**config.mk**
```make
export PLATFORM = ihp-sg13g2
export DESIGN_NAME = ttl_74165
export DESIGN_NICKNAME = d
export VERILOG_FILES = /design/src/rtl/ttl_74165.sv
export SDC_FILE = /design/constraint.sdc
export NUM_CORES = 1
export LEC_CHECK = 0
export BUFFER_PORTS_ARGS = -buffer_cell sg13g2_buf_4
export CAP_MARGIN = 5
export CORE_AREA = 18 18 81 84
export CTS_CLUSTER_SIZE = 6
export DETAILED_ROUTE_END_ITERATION = 7
export DIE_AREA = 0 0 99 102
export SLEW_MARGIN = 20
export SYNTH_ARGS = -nofsm -noshare
export SYNTH_HDL_FRONTEND = slang
export SYNTH_SLANG_ARGS = --single-unit
```
**constraint.sdc**
```tcl
create_clock -name CLK -period 0.8 [get_ports CLK]
set_input_delay 0.16 -clock CLK [delete_from_list [all_inputs] [get_ports CLK]]
set_output_delay 0.16 -clock CLK [all_outputs]
set_load 0.005 [all_outputs]
```
**src/rtl/ttl_74165.sv**
```systemverilog
// ttl_74165 -- synchronous model of a 74165-style parallel-in, serial-out
// shift register. It is the transmit end of the TTL serial links: a parallel
// word is captured, then shifted out MSB-first (pin H) on QH/QH_n. SER fills
// the register from the A end, so a cascade chains QH into the next SER.
//
// Ports:
//   CLK      in   1      rising-edge clock
//   CLR      in   1      asynchronous active-high clear of the register
//   SH_LD_n  in   1      0 = parallel load, 1 = shift/hold (sampled at CLK)
//   CLK_INH  in   1      1 = inhibit shifting (sampled at CLK); load ignores it
//   SER      in   1      serial data into bit 0 (pin A) on a shift
//   D        in   WIDTH  parallel data, D[WIDTH-1] = pin H, D[0] = pin A
//   QH       out  1      register bit WIDTH-1
//   QH_n     out  1      complement of QH
//
// Parameters:
//   WIDTH       register length (at least 2)
//   DELAY_RISE  output 0->1 delay in ns, used only with TTL_DELAY_EN
//   DELAY_FALL  output 1->0 delay in ns, used only with TTL_DELAY_EN
//
// Build option:
//   TTL_DELAY_EN  when defined, QH and QH_n follow the register through
//                 inertial delays (simulation-only timing model). When not
//                 defined, the outputs follow the register with zero delay.

module ttl_74165 #(
    parameter int WIDTH      = 8,
    parameter int DELAY_RISE = 12,
    parameter int DELAY_FALL = 16
) (
    input  logic             CLK,
    input  logic             CLR,
    input  logic             SH_LD_n,
    input  logic             CLK_INH,
    input  logic             SER,
    input  logic [WIDTH-1:0] D,
    output logic             QH,
    output logic             QH_n
);

    // Elaboration-time sanity checks: the shift path slices [WIDTH-2:0],
    // and negative delays are meaningless for the timing model.
    generate
        if (WIDTH < 2) begin : g_bad_width
            $error("ttl_74165: WIDTH must be at least 2");
        end
        if (DELAY_RISE < 0 || DELAY_FALL < 0) begin : g_bad_delay
            $error("ttl_74165: delays must be non-negative");
        end
    endgenerate

    logic [WIDTH-1:0] sr_q;
    logic [WIDTH-1:0] sr_d;
    logic [WIDTH-1:0] sr_shift;

    // Shift toward H: each bit moves one place up, SER enters at pin A.
    assign sr_shift = {sr_q[WIDTH-2:0], SER};

    // Next-state selection. Written with conditional operators rather than
    // if/else so that an X on SH_LD_n or CLK_INH merges the candidate values
    // bitwise and propagates X into the register instead of silently
    // picking a branch. Load outranks inhibit.
    always_comb begin
        sr_d = sr_q;
        sr_d = (!SH_LD_n) ? D
             : ((!CLK_INH) ? sr_shift : sr_q);
    end

    // Clear acts immediately and also wins over a coincident clock edge.
    always_ff @(posedge CLK or posedge CLR) begin
        if (CLR) begin
            sr_q <= '0;
        end else begin
            sr_q <= sr_d;
        end
    end

`ifdef TTL_DELAY_EN
    // Continuous assignments with rise/fall delays are inertial: a pulse
    // shorter than the delay is swallowed. Each output applies its own
    // direction's delay, so QH_n rises after DELAY_RISE while QH falls
    // after DELAY_FALL. Clear-driven changes go through the same path.
    assign #(DELAY_RISE, DELAY_FALL) QH   = sr_q[WIDTH-1];
    assign #(DELAY_RISE, DELAY_FALL) QH_n = ~sr_q[WIDTH-1];
`else
    assign QH   = sr_q[WIDTH-1];
    assign QH_n = ~sr_q[WIDTH-1];
`endif

endmodule

```
==> flow_summary.json <==
{
  "fin_ws_ns": 0.176,
  "drt_drc_violations_left": 0,
  "critPathMaxFanout": 3,
  "endpoint_kind": "primary output",
  "hold_path_class": "in2reg",
  "synth_nets": 41,
  "drv_fanout": 0,
  "synth.mux.area_fraction": 0.388,
  "nWellTaps": 0,
  "cts_resized": 0,
  "crit_type": "reg2out",
  "syn_area_sq_um": 748,
  "drt_first_pass_iters": 2,
  "wirelength_um": 1170,
  "rsz0062_at_grt": "no",
  "area_delta_synth_final_pct": 23.5,
  "largest_reg_flops": 8,
  "numPortBuffers": 14,
  "synth_cell_types": 5,
  "tightest_slew_ns": 0.217,
  "drt-initial-drc-count": 8,
  "cts_root_buf": "buf_2",
  "power.total_uw": 885,
  "synth_comb_area_leader": "multiplexers",
  "cts_inserted_buffers": 3,
  "tns_ns": 0,
  "final.min_clock_period_ns": 0.624,
  "drv_cap": 0,
  "grt_pass1_wl_um": 1780,
  "mostFrequentLayoutCell": "mux2_1",
  "diodes": 0,
  "grt.overflow.total": 0,
  "cts_hold_buf": 0,
  "cts_max_level": 1,
  "top_register": "sr_q",
  "synth_cells": 28,
  "clkTransAtPathRegs_ns": 0.05,
  "drive_gt1_frac": 0.395,
  "clk_latency_ns": 0.15,
  "metal2Wirelength_um": 521,
  "hold_viol": 0,
  "final_cell_mix": "mux2_1, buf_4, dfrbpq_1, buf_2, inv_1",
  "synth.top_cell.area_share": 0.524,
  "pin_count": 15,
  "grt_pass1_vias": 265,
  "clock_sinks": 8,
  "required_ns": 0.64,
  "startpoint_type": "register",
  "period_share": 0.780,
  "relSlewSlack": 0.914,
  "irDropWorstVdd_mv": 2.55,
  "drv_slew": 0,
  "power_per_cell_area_nw_per_um2": 958,
  "leakagePower_nw": 199,
  "yosysSeqAreaShare": 0.524,
  "yosys_register_bits": 8,
  "vias": 224,
  "dieArea_sq_um": 10100,
  "dr_wl_metal4_um": 0,
  "antenna_found_initial": 0,
  "cts_tree": "built",
  "synthSimpleGateAreaFrac": 0,
  "synth_xor_xnor_area_share": 0,
  "core_area_sq_um": 4010,
  "clk_path_buf_depth": 2,
  "postCtsSetupBuffers": 0,
  "start_util": 0.186,
  "hpwlAfterDp_um": 971,
  "grt_max_degree": 9,
  "finalSetupViolations": 0,
  "arrival_ns": 0.46,
  "postRouteAntennaNets": 0,
  "clock_skew_ns": 0.00143,
  "grt_usage": 0.0181,
  "die_h_um": 102,
  "highest_layer": "Metal3",
  "gp_congestion": 0.490,
  "reg_top3": "sr_q x8",
  "fmax_mhz": 1600,
  "status": "completed",
  "syn-mean-instance-area_sq_um": 26.7,
  "final_nets": 58,
  "yosys_warnings": 1,
  "die_w_um": 99,
  "vias_per_cell": 5.21,
  "synth_area_leader_cell": "dfrbpq_1",
  "synthTopCellsByArea": "dfrbpq_1, mux2_1, buf_16",
  "routed-wl-metal3_um": 645,
  "pre_cts_ws_ns": 0.133,
  "synth-compound-area-share": 0,
  "rows": 17,
  "wl_per_cell_um": 27.1
}
## routing by layer
metal,GRT usage,up-vias
Metal4,0,0
Metal3,0.0390,0
Metal1,-,135
Metal5,0,-
Metal2,0.0324,89
## cells in the mapped netlist
cell type   n
buf_16      1
buf_2       1
inv_1       2
mux2_1     16
dfrbpq_1    8
## power by group
| part | internal, mW | switching, mW | total [mW] |
|---|---|---|---|
| Clock | 0.0739 | 0.0766 | 0.151 |
| Combinational | 0.0969 | 0.0356 | 0.133 |
| Sequential | 0.586 | 0.0154 | 0.601 |
| Total | 0.757 | 0.128 | 0.885 |
## kinds of logic (layout without fill, tap and decap cells)
kind of cell	Yosys count	after routing
buf+inv	4	19
flops	8	8
mux	16	16
## worst max-delay path: stages, from the launching register on
cell and delay (ns):
dfrbpq_1 0.20, inv_1 0.04, buf_4 0.08
## metrics by stage
| stage | util | hold WS, ns | cells | instance area [sq um] |
|---|---|---|---|---|
| final | 0.230 | 0.199 | 43 | 924 |
| after global routing | 0.230 | 0.183 | 43 | 924 |
| after global placement | 0.224 | 0.355 | 40 | 896 |
| after floorplan | - | 0.291 | 28 | 748 |
| after CTS | 0.230 | 0.193 | 43 | 924 |
| after detailed placement | 0.224 | 0.355 | 40 | 896 |
## path summary, 6_finish.rpt
path | startpoint | end | slack (ns) | depth (start not counted)
hold / removal | D[0] | sr_q[0] | 0.20 | 2
max in group asynchronous | CLR | sr_q[6] | 0.39 | 2
hold reg to reg | sr_q[0] | sr_q[1] | 0.42 | 2
min in group asynchronous | CLR | sr_q[2] | 0.39 | 2
setup / recovery | sr_q[7] | QH_n | 0.18 | 2
setup reg to reg | sr_q[7] | sr_q[7] | 0.27 | 2
## cell type report
class / count / area, sq um
Fill cell: 276 / 3090
Sequential cell: 8 / 392
Multi-Input combinational cell: 16 / 290
Timing Repair Buffer: 14 / 203
Clock buffer: 3 / 27.2
Inverter: 2 / 10.9
No activity file was read; power rests on OpenSTA's default activity.
